## config.mk

```make
export PLATFORM = ihp-sg13g2
export DESIGN_NAME = ofmap_writer
export DESIGN_NICKNAME = d
export VERILOG_FILES = /design/src/rtl/ofmap_writer.sv
export SDC_FILE = /design/constraint.sdc
export NUM_CORES = 1
export LEC_CHECK = 0
export ABC_AREA = 1
export BUFFER_PORTS_ARGS = -buffer_cell sg13g2_buf_2
export CAP_MARGIN = 5
export CORE_UTILIZATION = 48
export DETAILED_ROUTE_END_ITERATION = 10
export PLACE_DENSITY = 0.88
export SYNTH_ARGS = -nofsm -noshare
export SYNTH_HDL_FRONTEND = slang
export SYNTH_SLANG_ARGS = --single-unit
```

## constraint.sdc

```tcl
create_clock -name ck -period 2.9 [get_ports ck]
set_input_delay 0.435 -clock ck [delete_from_list [all_inputs] [get_ports ck]]
set_output_delay 0.435 -clock ck [all_outputs]
set_load 0.01 [all_outputs]
```

## src/rtl/ofmap_writer.sv

```systemverilog
// Output-feature-map writer: requantises NPU result beats to N-bit nibbles and
// streams packed words alternately into an even and an odd memory bank.
module ofmap_writer #(
    parameter int W  = 8,
    parameter int N  = 2,
    parameter int BG = 6,
    parameter int AW = 10
) (
    input  logic                ck,
    input  logic                rst,
    input  logic                start,
    input  logic [AW-1:0]       cfg_base,
    input  logic [AW:0]         cfg_words,
    input  logic [3:0]          cfg_shift,
    input  logic                in_valid,
    output logic                in_ready,
    input  logic [(N+BG)*W-1:0] in_data,
    output logic                wr_even_en,
    output logic [AW-1:0]       wr_even_addr,
    output logic [4*W-1:0]      wr_even_data,
    output logic                wr_odd_en,
    output logic [AW-1:0]       wr_odd_addr,
    output logic [4*W-1:0]      wr_odd_data,
    output logic                busy,
    output logic                done,
    output logic                drop
);

    localparam int              LW   = N + BG;
    localparam logic [LW-1:0]   QMAX = LW'((1 << N) - 1);

    typedef enum logic [1:0] {IDLE, RUN, FLUSH, DONE} state_t;

    state_t state_q, state_d;

    logic [AW-1:0]  base_q;
    logic [AW:0]    words_q;
    logic [3:0]     shift_q;
    logic [AW:0]    j_q;
    logic           drop_q;

    logic           s1_valid_q;
    logic           s1_odd_q;
    logic [AW-1:0]  s1_addr_q;
    logic [4*W-1:0] s1_data_q;
    logic [4*W-1:0] packed_d;

    logic           wr_even_en_q, wr_odd_en_q;
    logic [AW-1:0]  wr_even_addr_q, wr_odd_addr_q;
    logic [4*W-1:0] wr_even_data_q, wr_odd_data_q;

    logic start_acc;
    logic accept;
    logic last_word;
    logic pipe_empty;

    // Negative lanes clamp to zero; positive lanes shift then saturate to N bits.
    function automatic logic [3:0] requant(input logic [LW-1:0] lane, input logic [3:0] sh);
        logic [LW-1:0] mag;
        logic [3:0]    q;
        mag = lane >> sh;
        q   = '0;
        if (!lane[LW-1]) q = (mag > QMAX) ? QMAX[3:0] : mag[3:0];
        return q;
    endfunction

    assign start_acc  = (state_q == IDLE) && start;
    assign accept     = in_valid && in_ready;
    assign last_word  = (j_q + {{AW{1'b0}}, 1'b1}) == words_q;
    assign pipe_empty = !s1_valid_q && !wr_even_en_q && !wr_odd_en_q;

    // NOTE: every always_comb output gets a default first so no latch is inferred.
    always_comb begin
        packed_d = '0;
        for (int i = 0; i < W; i++) begin
            packed_d[4*W-1-4*i -: 4] = requant(in_data[LW*W-1-LW*i -: LW], shift_q);
        end
    end

    // NOTE: sequential state uses non-blocking assignments so all registers sample together.
    always_ff @(posedge ck or posedge rst) begin
        if (rst) state_q <= IDLE;
        else     state_q <= state_d;
    end

    always_comb begin
        state_d = state_q;
        unique case (state_q)
            IDLE:    if (start) state_d = (cfg_words == '0) ? DONE : RUN;
            RUN:     if (accept && last_word) state_d = FLUSH;
            FLUSH:   if (pipe_empty) state_d = DONE;
            DONE:    state_d = IDLE;
            default: state_d = IDLE;
        endcase
    end

    always_comb begin
        in_ready = (state_q == RUN) && (j_q < words_q);
        busy     = (state_q != IDLE);
        done     = (state_q == DONE);
    end

    always_ff @(posedge ck or posedge rst) begin
        if (rst) begin
            base_q  <= '0;
            words_q <= '0;
            shift_q <= '0;
            j_q     <= '0;
            drop_q  <= 1'b0;
        end else begin
            if (start_acc) begin
                base_q  <= cfg_base;
                words_q <= cfg_words;
                shift_q <= cfg_shift;
                j_q     <= '0;
            end else if (accept) begin
                j_q <= j_q + {{AW{1'b0}}, 1'b1};
            end
            // A start that is taken wins over a lost beat in the same cycle.
            if (start_acc)                  drop_q <= 1'b0;
            else if (in_valid && !in_ready) drop_q <= 1'b1;
        end
    end

    // Stage 1: requantised word plus its bank and bank-local address.
    always_ff @(posedge ck or posedge rst) begin
        if (rst) begin
            s1_valid_q <= 1'b0;
            s1_odd_q   <= 1'b0;
            s1_addr_q  <= '0;
            s1_data_q  <= '0;
        end else begin
            s1_valid_q <= accept;
            if (accept) begin
                s1_odd_q  <= j_q[0];
                s1_addr_q <= base_q + j_q[AW:1];
                s1_data_q <= packed_d;
            end
        end
    end

    // Stage 2: bank write ports; address and data hold while the strobe is low.
    always_ff @(posedge ck or posedge rst) begin
        if (rst) begin
            wr_even_en_q   <= 1'b0;
            wr_even_addr_q <= '0;
            wr_even_data_q <= '0;
            wr_odd_en_q    <= 1'b0;
            wr_odd_addr_q  <= '0;
            wr_odd_data_q  <= '0;
        end else begin
            wr_even_en_q <= s1_valid_q && !s1_odd_q;
            wr_odd_en_q  <= s1_valid_q && s1_odd_q;
            if (s1_valid_q && !s1_odd_q) begin
                wr_even_addr_q <= s1_addr_q;
                wr_even_data_q <= s1_data_q;
            end
            if (s1_valid_q && s1_odd_q) begin
                wr_odd_addr_q <= s1_addr_q;
                wr_odd_data_q <= s1_data_q;
            end
        end
    end

    assign wr_even_en   = wr_even_en_q;
    assign wr_even_addr = wr_even_addr_q;
    assign wr_even_data = wr_even_data_q;
    assign wr_odd_en    = wr_odd_en_q;
    assign wr_odd_addr  = wr_odd_addr_q;
    assign wr_odd_data  = wr_odd_data_q;
    assign drop         = drop_q;

endmodule

```

==> results by group, run 1 <==
Run status
  – Status: finished, violations left
  – Failing checks: fanout limit

STA
  – Final setup vio count: 0
  – Final hold violations: 0
  – Pins Over Slew Limit: 0
  – RSZ-0062 raised after global routing: no
  – TNS Setup: 0 ns
  – Fin crit period: 2.085 ns
  – Worst Tran Pin Value: 0.4186 ns
  – Fmax: 479.6 MHz
  – Clock skew: 0.006811 ns
  – Tcrit/Tclk final: 0.7190
  – Hold Slack: 0.2577 ns
  – Pins over their fanout limit: 1
  – Normalized max-slew margin: 0.8331
  – Setup WS post-layout: 0.8148 ns

Setup path
  – Most used cell, CP: nand2_1
  – CP endpoint kind: flip-flop
  – CP max FO: 8
  – Slowest CP cell: dfrbpq_1
  – Slowest cell delay on critical path: 0.22 ns
  – Critical Path, Cell by Cell: nand2b_1 > o21ai_1 > nand2_1 > nand2_1 > nand3_1 > o21ai_1 > nand2_1 > nand2_1 > nand2_1 > nand2_1 > nand2_1 > nand2_1 > nand2_2 > nor2b_2 > buf_1 > buf_1 > buf_1 > nand3b_1 > o21ai_1
  – Worst EP arrival: 2.31 ns
  – Buf/Inv on CP: 3
  – Kind of critical path: reg -> reg
  – CP top delay family: simple AND/OR/NAND/NOR gates
  – CP required: 3.12 ns
  – Startpoint Class: flip-flop

Global routing
  – Number of global-route vias before repair: 6,794
  – Largest net degree at the start of global routing: 17
  – Global-route wire length before repair: 44,200 µm
  – Grt total ovfl: 0
  – Total GRT Usage: 0.09521
  – Antenna violations before repair: 0

Logic synthesis
  – Syn_area_per_cell: 14.17 µm²
  – Synthesis-stage register bit count: 121
  – Post-Synthesis Cells: 910
  – Unique cell type count in the Yosys netlist: 33
  – Yosys warns: 1
  – Mapped Area: 12,890 µm²
  – Sequential area share after synthesis: 0.4598

Floorplanning
  – Site Rows: 42
  – I/O Pins: 183
  – Core Area: 25,910 µm²
  – Die Span Y: 198.9 µm
  – Die area: 39,550 µm²
  – Starting Density: 0.4975
  – Die width: 198.9 µm
  – TAP cells: 0

Placed design
  – Dpl ws: 0.8850 ns
  – Port Buf Inserts: 150
  – Placed insts: 1,086
  – Detailed Place HPWL: 22,030 µm
  – Placer Congestion: 0.5312

Power
  – Lkg Pwr: 744.4 nW
  – PwrDens: 524.3 nW/µm²
  – Max IR drop VDD: 11.02 mV

Drt
  – DR iter-0 viols: 512
  – Detail Route Antenna Nets: 0
  – Pre-antenna DRT Iters: 5
  – DR DRC count: 0
  – Total number of vias: 6,875
  – DR WL/cell: 24.82 µm
  – Via/cell ratio: 6.020
  – Drt total wl: 28,350 µm

Clock network
  – Skew-Pair Late Insertion Delay: 0.36 ns
  – Clk buf depth: 3
  – Clock-pin slew on the worst setup and hold paths: 0.02 ns
  – Clock buffer count from CTS: 49
  – TritonCTS clock tree: done
  – H-tree levels: 5
  – Hold_buf cts: 0
  – CTS sink cnt: 121
  – CTS root buf: buf_8
  – Post-CTS setup buffer count: 0
  – Resize count post-CTS: 0

Layout
  – Finished Layout Cells: 1,142
  – Core Util, Final: 0.6081
  – Commonest cells after routing, fill and taps aside: nand2_1 (165), buf_2 (150), dfrbpq_1 (121), o21ai_1 (120), inv_1 (99)
  – Ant diodes: 0
  – Most common cell after layout, fill and taps aside: nand2_1
  – Area growth syn-to-layout: 22.22%
  – Share of cells above drive strength 1: 0.1926
  – Nets@finish: 1,230

Flow run
  – # Max-Cap Violations: 0

Worst hold path
  – HP Class: in -> reg
[worst paths after layout]
check | startpoint | cells past startpoint | end | slack, ns
min in group asynchronous | rst | 2 | wr_even_addr[8]$_DFFE_PP0P_ | 0.44
setup reg to reg | j_q[0]$_DFFE_PP0P_ | 19 | s1_data_q[13]$_DFFE_PP0P_ | 0.81
setup / recovery | j_q[0]$_DFFE_PP0P_ | 19 | s1_data_q[13]$_DFFE_PP0P_ | 0.81
max in group asynchronous | rst | 5 | shift_q[3]$_DFFE_PP0P_ | 1.66
hold reg to reg | wr_odd_addr[6]$_DFFE_PP0P_ | 2 | wr_odd_addr[6]$_DFFE_PP0P_ | 0.29
hold / removal | cfg_shift[1] | 3 | shift_q[1]$_DFFE_PP0P_ | 0.26
[where the power goes]
group / switching [mW] / internal (mW)
sequential: 0.282 / 3.25
clock: 0.636 / 1.64
combinational: 1.47 / 0.982
total: 2.39 / 5.87
[per-layer routing]
layer	global-route usage	routed length, µm	vias to the layer above
Metal1	-	-	3502
Metal2	0.2350	14160	3121
Metal3	0.1528	12770	250
Metal4	0.001455	1407	2
Metal5	0	4	-
[cell families (layout without fill, tap and decap cells)]
kind of cell | Yosys count | in the layout | share of synthesized area
AO/OA/AOI/OAI | 241 | 241 | 0.1790
XOR/XNOR | 16 | 16 | 0.01802
buffers and inverters | 178 | 379 | 0.1051
flip-flops | 121 | 121 | 0.4598
multiplexers | 17 | 17 | 0.02393
other | 1 | 32 | 0.0005630
AND/OR/NAND/NOR | 336 | 336 | 0.2135
[per-stage QoR]
| stage | cell area, µm² | power, mW |
|---|---|---|
| 2_1_floorplan | 13120 | 5.243 |
| 3_3_place_gp | 14210 | 5.864 |
| 3_5_place_dp | 14210 | 5.955 |
| 4_1_cts | 15760 | 8.275 |
| 5_1_grt | 15760 | 8.727 |
| 6_report | 15760 | 8.262 |
[sequential cells by signal, indices dropped and copies added (netlist names)]
| signal | count |
|---|---|
| state_q | 2 |
| drop | 1 |
| words_q | 11 |
| s1_odd_q | 1 |
| j_q | 11 |
| s1_addr_q | 10 |
| wr_odd_data | 16 |
| wr_odd_addr | 10 |
| wr_odd_en | 1 |
| shift_q | 4 |
| base_q | 10 |
| wr_even_addr | 10 |
| wr_even_en | 1 |
| s1_valid_q | 1 |
| s1_data_q | 16 |
| wr_even_data | 16 |
[worst min-delay path, cell delays in order]
cell     delay, ns
buf_2         0.05
nor2_1        0.03
a21oi_1       0.03
[cells in the mapped netlist (all sizes together)]
cell type | instances | area share
mux2 | 17 | 0.024
nor2b | 10 | 0.0076
nand3 | 30 | 0.021
buf | 84 | 0.065
nor2 | 60 | 0.035
a21o | 2 | 0.0020
dfrbpq | 121 | 0.46
inv | 94 | 0.040
a21oi | 91 | 0.064
nor3 | 14 | 0.012
xor2 | 8 | 0.0090
a221oi | 16 | 0.018
nand2b | 25 | 0.018
tielo | 1 | 0.00056
nand3b | 9 | 0.0089
nand4 | 12 | 0.010
a22oi | 12 | 0.010
nand2 | 173 | 0.10
o21ai | 120 | 0.084
xnor2 | 8 | 0.0090
or2 | 3 | 0.0024
[area by class of cell]
type                       count  area [µm²]
fill                        1348       10150
sequential                   121        5928
multi-input combinational    610        5601
timing repair buffer         229        1934
clock buffer                  49        1504
inverter                      94       518.9
tie                           32       232.2
clock inverter                 7       38.10
No activity file was read; power rests on OpenSTA's default activity.
==> run 2: changes to the inputs <==
Settings changed: PLACE_DENSITY 0.88 to 0.85.
Clock period 2.9 ns to 2.1 ns, I/O delays scaled along.
==> results by group, run 2 (same netlist as run 1, synthesis figures left out) <==
Layout
  – Ant diodes: 0 (unchanged)
  – Finished Layout Cells: 1,152 (was 1,142)
  – Area growth syn-to-layout: 22.96% (was 22.22%)
  – Register area: 5928 µm² (unchanged)
  – Nets@finish: 1,240 (was 1,230)
  – Commonest cells after routing, fill and taps aside: nand2_1 (165), buf_2 (152), dfrbpq_1 (121), o21ai_1 (120), inv_1 (98) (was nand2_1 (165), buf_2 (150), dfrbpq_1 (121), o21ai_1 (120), inv_1 (99))
  – Fill count: 1,358 (was 1,348)
  – Share of cells above drive strength 1: 0.1944 (was 0.1926)
  – Most common cell after layout, fill and taps aside: nand2_1 (unchanged)
  – Area of the multi-input gates: 5601 µm² (unchanged)

Floorplanning
  – Core Area: 25,910 µm² (unchanged)
  – Site Rows: 42 (unchanged)
  – Die width: 198.9 µm (unchanged)
  – TAP cells: 0 (unchanged)
  – Die Span Y: 198.9 µm (unchanged)
  – Starting Density: 0.4975 (unchanged)
  – Die area: 39,550 µm² (unchanged)
  – I/O Pins: 183 (unchanged)

Drt
  – Pre-antenna DRT Iters: 7 (was 5)
  – DR DRC count: 0 (unchanged)
  – Detail Route Antenna Nets: 0 (unchanged)
  – Drt total wl: 28,050 µm (was 28,350 µm)
  – DR WL/cell: 24.35 µm (was 24.82 µm)
  – Total number of vias: 6,742 (was 6,875)
  – DR iter-0 viols: 488 (was 512)
  – Via/cell ratio: 5.852 (was 6.020)

Global routing
  – Total GRT Usage: 0.09649 (was 0.09521)
  – Grt total ovfl: 0 (unchanged)
  – Global-route wire length before repair: 44,340 µm (was 44,200 µm)
  – Antenna violations before repair: 0 (unchanged)
  – Number of global-route vias before repair: 6,844 (was 6,794)
  – Largest net degree at the start of global routing: 17 (unchanged)

Power
  – Clock power share: 0.275 (about the same)
  – Switching pwr: 3.298 mW (was 2.387 mW)
  – Lkg Pwr: 739.2 nW (was 744.4 nW)
  – Max IR drop VDD: 13.17 mV (was 11.02 mV)
  – Gate power share: 0.298 (was 0.297)
  – Int Power: 8.141 mW (was 5.874 mW)
  – PwrDens: 721.7 nW/µm² (was 524.3 nW/µm²)
  – Net Sw Frac: 0.2883 (was 0.2889)
  – Seq pwr share: 0.427 (was 0.428)

Placed design
  – Placer Congestion: 0.5356 (was 0.5312)
  – Placed insts: 1,096 (was 1,086)
  – Detailed Place HPWL: 22,210 µm (was 22,030 µm)
  – Port Buf Inserts: 150 (unchanged)

Setup path
  – Worst EP arrival: 2.06 ns (was 2.31 ns)
  – Most used cell, CP: nand2_1 (unchanged)
  – Startpoint Class: flip-flop (unchanged)
  – CP required: 2.34 ns (was 3.12 ns)
  – Slowest CP cell: dfrbpq_1 (unchanged)
  – CP max FO: 8 (unchanged)
  – Slowest cell delay on critical path: 0.22 ns (about the same)
  – Kind of critical path: reg -> reg (unchanged)
  – Critical Path, Cell by Cell: nand2b_1 > o21ai_1 > nand2_1 > nand2_1 > nand3_1 > o21ai_1 > nand2_1 > nand2_1 > nand2_1 > nand2_1 > nand2_1 > nand2_1 > nand2_2 > nor2b_2 > buf_1 > buf_1 > nand3_1 > o21ai_1 (was nand2b_1 > o21ai_1 > nand2_1 > nand2_1 > nand3_1 > o21ai_1 > nand2_1 > nand2_1 > nand2_1 > nand2_1 > nand2_1 > nand2_1 > nand2_2 > nor2b_2 > buf_1 > buf_1 > buf_1 > nand3b_1 > o21ai_1)
  – Buf/Inv on CP: 2 (was 3)
  – CP top delay family: simple AND/OR/NAND/NOR gates (unchanged)
  – CP endpoint kind: flip-flop (unchanged)

STA
  – Final setup vio count: 0 (unchanged)
  – TNS Setup: 0 ns (unchanged)
  – Worst Tran Pin Value: 0.4624 ns (was 0.4186 ns)
  – RSZ-0062 raised after global routing: no (unchanged)
  – Fmax: 548.5 MHz (was 479.6 MHz)
  – Clock skew: 0.007909 ns (was 0.006811 ns)
  – Fin crit period: 1.823 ns (was 2.085 ns)
  – Pins over their fanout limit: 1 (unchanged)
  – Normalized max-slew margin: 0.8156 (was 0.8331)
  – Tcrit/Tclk final: 0.8681 (was 0.7190)
  – Final hold violations: 0 (unchanged)
  – Pins Over Slew Limit: 0 (unchanged)

Clock network
  – Skew-Pair Late Insertion Delay: 0.37 ns (was 0.36 ns)
  – Clock buffer count from CTS: 49 (unchanged)
  – H-tree levels: 5 (unchanged)
  – Clk buf depth: 3 (unchanged)
  – Post-CTS setup buffer count: 0 (unchanged)
  – CTS sink cnt: 121 (unchanged)
  – CTS root buf: buf_8 (unchanged)
  – Clock-pin slew on the worst setup and hold paths: 0.02 ns (about the same)
  – TritonCTS clock tree: done (unchanged)

Run status
  – Failing checks: fanout limit (unchanged)
  – Status: finished, violations left (unchanged)

Worst hold path
  – HP Class: in -> reg (unchanged)

Flow run
  – # Max-Cap Violations: 0 (unchanged)
## run 2: timing repair
item                                    4_1_cts  5_1_grt
hold buffers                                  0        0
resized for setup                             0        1
endpoints found under the setup margin        0        5
## run 2: layer usage
metal | vias up | routed length, µm | GRT usage
Metal1 | 3529 | - | -
Metal3 | 213 | 12790 | 0.1576
Metal4 | 5 | 1402 | 0.006266
Metal5 | - | 17 | 0
Metal2 | 2995 | 13840 | 0.2298
## run 2: power groups by stage
stage / clock [mW] / sequential [mW] / combinational (mW)
global route: 3.31 / 4.97 / 3.83
CTS: 3.18 / 4.90 / 3.39
finish: 3.15 / 4.88 / 3.41
detailed placement: 0 / 4.90 / 3.37
floorplan: 0 / 4.87 / 2.35
global placement: 0 / 4.88 / 3.28
## run 2: metrics by stage
step	power [mW]	cell area (µm²)	util	hold slack [ns]	worst slack (ns)
2_1_floorplan	7.227	13120	-	0.2706	0.5158
3_3_place_gp	8.160	14310	0.5522	0.2775	0.3464
3_5_place_dp	8.271	14310	0.5522	0.2800	0.2634
4_1_cts	11.47	15850	0.6117	0.1184	0.2474
5_1_grt	12.11	15850	0.6118	0.1160	0.004935
6_report	11.44	15850	0.6118	0.1291	0.2769
## run 2: worst paths after layout
check	slack, ns	from	cells past startpoint	end
min reg2reg	0.28	wr_odd_data[5]$_DFFE_PP0P_	2	wr_odd_data[5]$_DFFE_PP0P_
min	0.13	cfg_shift[1]	3	shift_q[1]$_DFFE_PP0P_
max reg2reg	0.28	j_q[0]$_DFFE_PP0P_	18	s1_addr_q[5]$_DFFE_PP0P_
max in group asynchronous	1.28	rst	5	j_q[3]$_DFFE_PP0P_
max	0.28	j_q[0]$_DFFE_PP0P_	18	s1_addr_q[5]$_DFFE_PP0P_
min in group asynchronous	0.36	rst	3	wr_even_data[16]$_DFFE_PP0P_
## run 2: final cells by class
cell class              count  share of cell area
inverters                  94             0.03285
repair buffers            239              0.1279
tie cells                  32             0.01465
flip-flops and latches    121              0.3740
clock buffers              49             0.09489
clock inverters             7            0.002404
multi-input cells         610              0.3534
## run 2: tightest hold or removal path, delay by kind of cell
| kind | cells | cell delay, ns |
|---|---|---|
| AO/OA/AOI/OAI | 1 | 0.03 |
| buffers and inverters | 1 | 0.05 |
| AND/OR/NAND/NOR | 1 | 0.03 |
==> run 3: changes to the inputs <==
Settings changed: HOLD_SLACK_MARGIN from default to 0.1, PLACE_DENSITY 0.85 to 0.82.
==> results by group, run 3 (same netlist as run 1, synthesis figures left out) <==
STA
  – Worst Tran Pin Value: 0.4417 ns (was 0.4624 ns)
  – Clock skew: 0.007043 ns (was 0.007909 ns)
  – TNS Setup: 0 ns (unchanged)
  – Tcrit/Tclk final: 0.8786 (was 0.8681)
  – RSZ-0062 raised after global routing: no (unchanged)
  – Normalized max-slew margin: 0.8238 (was 0.8156)
  – Fin crit period: 1.845 ns (was 1.823 ns)
  – Final hold violations: 0 (unchanged)
  – Final setup vio count: 0 (unchanged)
  – Fmax: 542.0 MHz (was 548.5 MHz)
  – Pins Over Slew Limit: 0 (unchanged)
  – Pins over their fanout limit: 1 (unchanged)
  – Hold Slack: 0.1343 ns (was 0.1291 ns)

Power
  – Max IR drop VDD: 8.552 mV (was 13.17 mV)
  – PwrDens: 719.2 nW/µm² (was 721.7 nW/µm²)
  – Lkg Pwr: 733.0 nW (was 739.2 nW)

Setup path
  – Kind of critical path: reg -> out (was reg -> reg)
  – Critical Path, Cell by Cell: nand2b_1 > o21ai_1 > nand2_1 > nand2_1 > nand3_1 > o21ai_1 > nand2_1 > nand2_1 > nand2_1 > nand2_1 > nand2_1 > nand2_1 > nand2_2 > inv_1 > buf_2 (was nand2b_1 > o21ai_1 > nand2_1 > nand2_1 > nand3_1 > o21ai_1 > nand2_1 > nand2_1 > nand2_1 > nand2_1 > nand2_1 > nand2_1 > nand2_2 > nor2b_2 > buf_1 > buf_1 > nand3_1 > o21ai_1)
  – CP max FO: 6 (was 8)
  – CP endpoint kind: primary output (was flip-flop)
  – Slowest CP cell: dfrbpq_1 (unchanged)
  – Startpoint Class: flip-flop (unchanged)
  – Most used cell, CP: nand2_1 (unchanged)
  – Worst EP arrival: 1.53 ns (was 2.06 ns)
  – RR Startpoint: j_q[0]$_DFFE_PP0P_ (unchanged)
  – CP required: 1.78 ns (was 2.34 ns)
  – Critical Path Start: j_q[0]$_DFFE_PP0P_ (unchanged)
  – Slowest cell delay on critical path: 0.22 ns (about the same)

Clock network
  – CTS sink cnt: 121 (unchanged)
  – Clock-pin slew on the worst setup and hold paths: 0.02 ns (about the same)
  – Skew-Pair Late Insertion Delay: 0.37 ns (about the same)
  – CTS root buf: buf_8 (unchanged)
  – H-tree levels: 5 (unchanged)
  – TritonCTS clock tree: done (unchanged)
  – Clk buf depth: 3 (unchanged)
  – Clock buffer count from CTS: 49 (unchanged)

Global routing
  – Grt total ovfl: 0 (unchanged)
  – Global-route wire length before repair: 43,500 µm (was 44,340 µm)
  – GR Layer Usage Metal4: 0.003581 (was 0.006266)
  – Busiest layer in global routing: Metal2 (unchanged)
  – Total GRT Usage: 0.09432 (was 0.09649)
  – Largest net degree at the start of global routing: 17 (unchanged)
  – GR Util Metal2: 0.2241 (was 0.2298)
  – Grt Metal3 use: 0.1564 (was 0.1576)
  – Number of global-route vias before repair: 6,752 (was 6,844)
  – Antenna violations before repair: 0 (unchanged)

Floorplanning
  – Die Span Y: 198.9 µm (unchanged)
  – Die width: 198.9 µm (unchanged)
  – Site Rows: 42 (unchanged)
  – Starting Density: 0.4975 (unchanged)
  – TAP cells: 0 (unchanged)
  – Core Area: 25,910 µm² (unchanged)
  – Die area: 39,550 µm² (unchanged)
  – I/O Pins: 183 (unchanged)

Layout
  – Most common cell after layout, fill and taps aside: nand2_1 (unchanged)
  – Fill count: 1,374 (was 1,358)
  – Area growth syn-to-layout: 23.17% (was 22.96%)
  – Ant diodes: 0 (unchanged)
  – Share of cells above drive strength 1: 0.1969 (was 0.1944)
  – Commonest cells after routing, fill and taps aside: nand2_1 (165), buf_2 (154), dfrbpq_1 (121), o21ai_1 (120), inv_1 (98) (was nand2_1 (165), buf_2 (152), dfrbpq_1 (121), o21ai_1 (120), inv_1 (98))
  – Nets@finish: 1,241 (was 1,240)

Drt
  – Metal4 WL post-DR: 1192 µm (was 1402 µm)
  – Drt total wl: 27,540 µm (was 28,050 µm)
  – Total number of vias: 6,664 (was 6,742)
  – DR iter-0 viols: 342 (was 488)
  – Detail Route Antenna Nets: 0 (unchanged)
  – Pre-antenna DRT Iters: 5 (was 7)
  – DR WL/cell: 23.88 µm (was 24.35 µm)
  – Routed length on Metal2: 13,500 µm (was 13,840 µm)
  – Via/cell ratio: 5.780 (was 5.852)
  – WL Metal3: 12,820 µm (was 12,790 µm)
  – DR DRC count: 0 (unchanged)

Worst hold path
  – HP Class: in -> reg (unchanged)
  – Hold path startpoint: cfg_shift[1] (unchanged)

Flow run
  – # Max-Cap Violations: 0 (unchanged)

Placed design
  – Detailed Place HPWL: 21,790 µm (was 22,210 µm)
  – Port Buf Inserts: 150 (unchanged)
  – Placer Congestion: 0.5262 (was 0.5356)

Run status
  – Failing checks: fanout limit (unchanged)
  – Status: finished, violations left (unchanged)
run 3: cell types whose count changed in the layout (fill, tap and decap cells not counted):
cell	delta
buf_2	+2
buf_8	+1
buf_1	-2
run 3: power breakdown:
part	total [mW]	internal, mW	switching (mW)
sequential	4.88	4.50	0.382
combinational	3.41	1.40	2.01
clock	3.13	2.26	0.869
run 3: critical path, delay by kind of cell (launching register included):
family                 cells  cell delay, ns
AND/OR/NAND/NOR           11            0.69
flip-flops                 1            0.22
buffers and inverters      2            0.14
AO/OA/AOI/OAI              2            0.11
run 3: timing repair:
action,CTS,global route
setup endpoints to repair,0,1
setup buffers,0,3
hold buffers,0,0
resized for setup,0,0
run 3: worst paths after layout:
check,to,slack (ns),cells past startpoint
max,in_ready,0.26,15
min,shift_q[1]$_DFFE_PP0P_,0.13,3
max reg2reg,s1_addr_q[7]$_DFFE_PP0P_,0.35,20
min reg2reg,wr_odd_addr[2]$_DFFE_PP0P_,0.29,2
max in group asynchronous,j_q[3]$_DFFE_PP0P_,1.24,5
min in group asynchronous,wr_even_data[5]$_DFFE_PP0P_,0.25,2
run 3: area by class of cell:
cell class                      instances  area [µm²]  share of cell area
Inverter                               94       520.7             0.03280
Tie cell                               32       232.2             0.01463
Multi-Input combinational cell        610        5601              0.3528
Timing Repair Buffer                  240        2054              0.1294
Clock inverter                          7       38.10            0.002400
Sequential cell                       121        5928              0.3733
Clock buffer                           49        1504             0.09473
run 3: through the flow:
| step | instance area [µm²] | utilization | power (mW) | setup WS, ns | std cells |
|---|---|---|---|---|---|
| final | 15880 | 0.6128 | 11.42 | 0.2550 | 1153 |
| after global routing | 15880 | 0.6128 | 12.10 | 0.04138 | 1153 |
| after CTS | 15820 | 0.6107 | 11.44 | 0.2238 | 1150 |
| after detailed placement | 14280 | 0.5512 | 8.255 | 0.2765 | 1094 |
| after global placement | 14280 | 0.5512 | 8.161 | 0.3511 | 1094 |
| after floorplan | 13120 | - | 7.227 | 0.5158 | 941 |
run 3: routing by layer:
metal / part of all wire / vias to the layer above
Metal1: - / 3531
Metal2: 0.49 / 2956
Metal3: 0.47 / 173
Metal4: 0.043 / 4
Metal5: 0.00084 / -
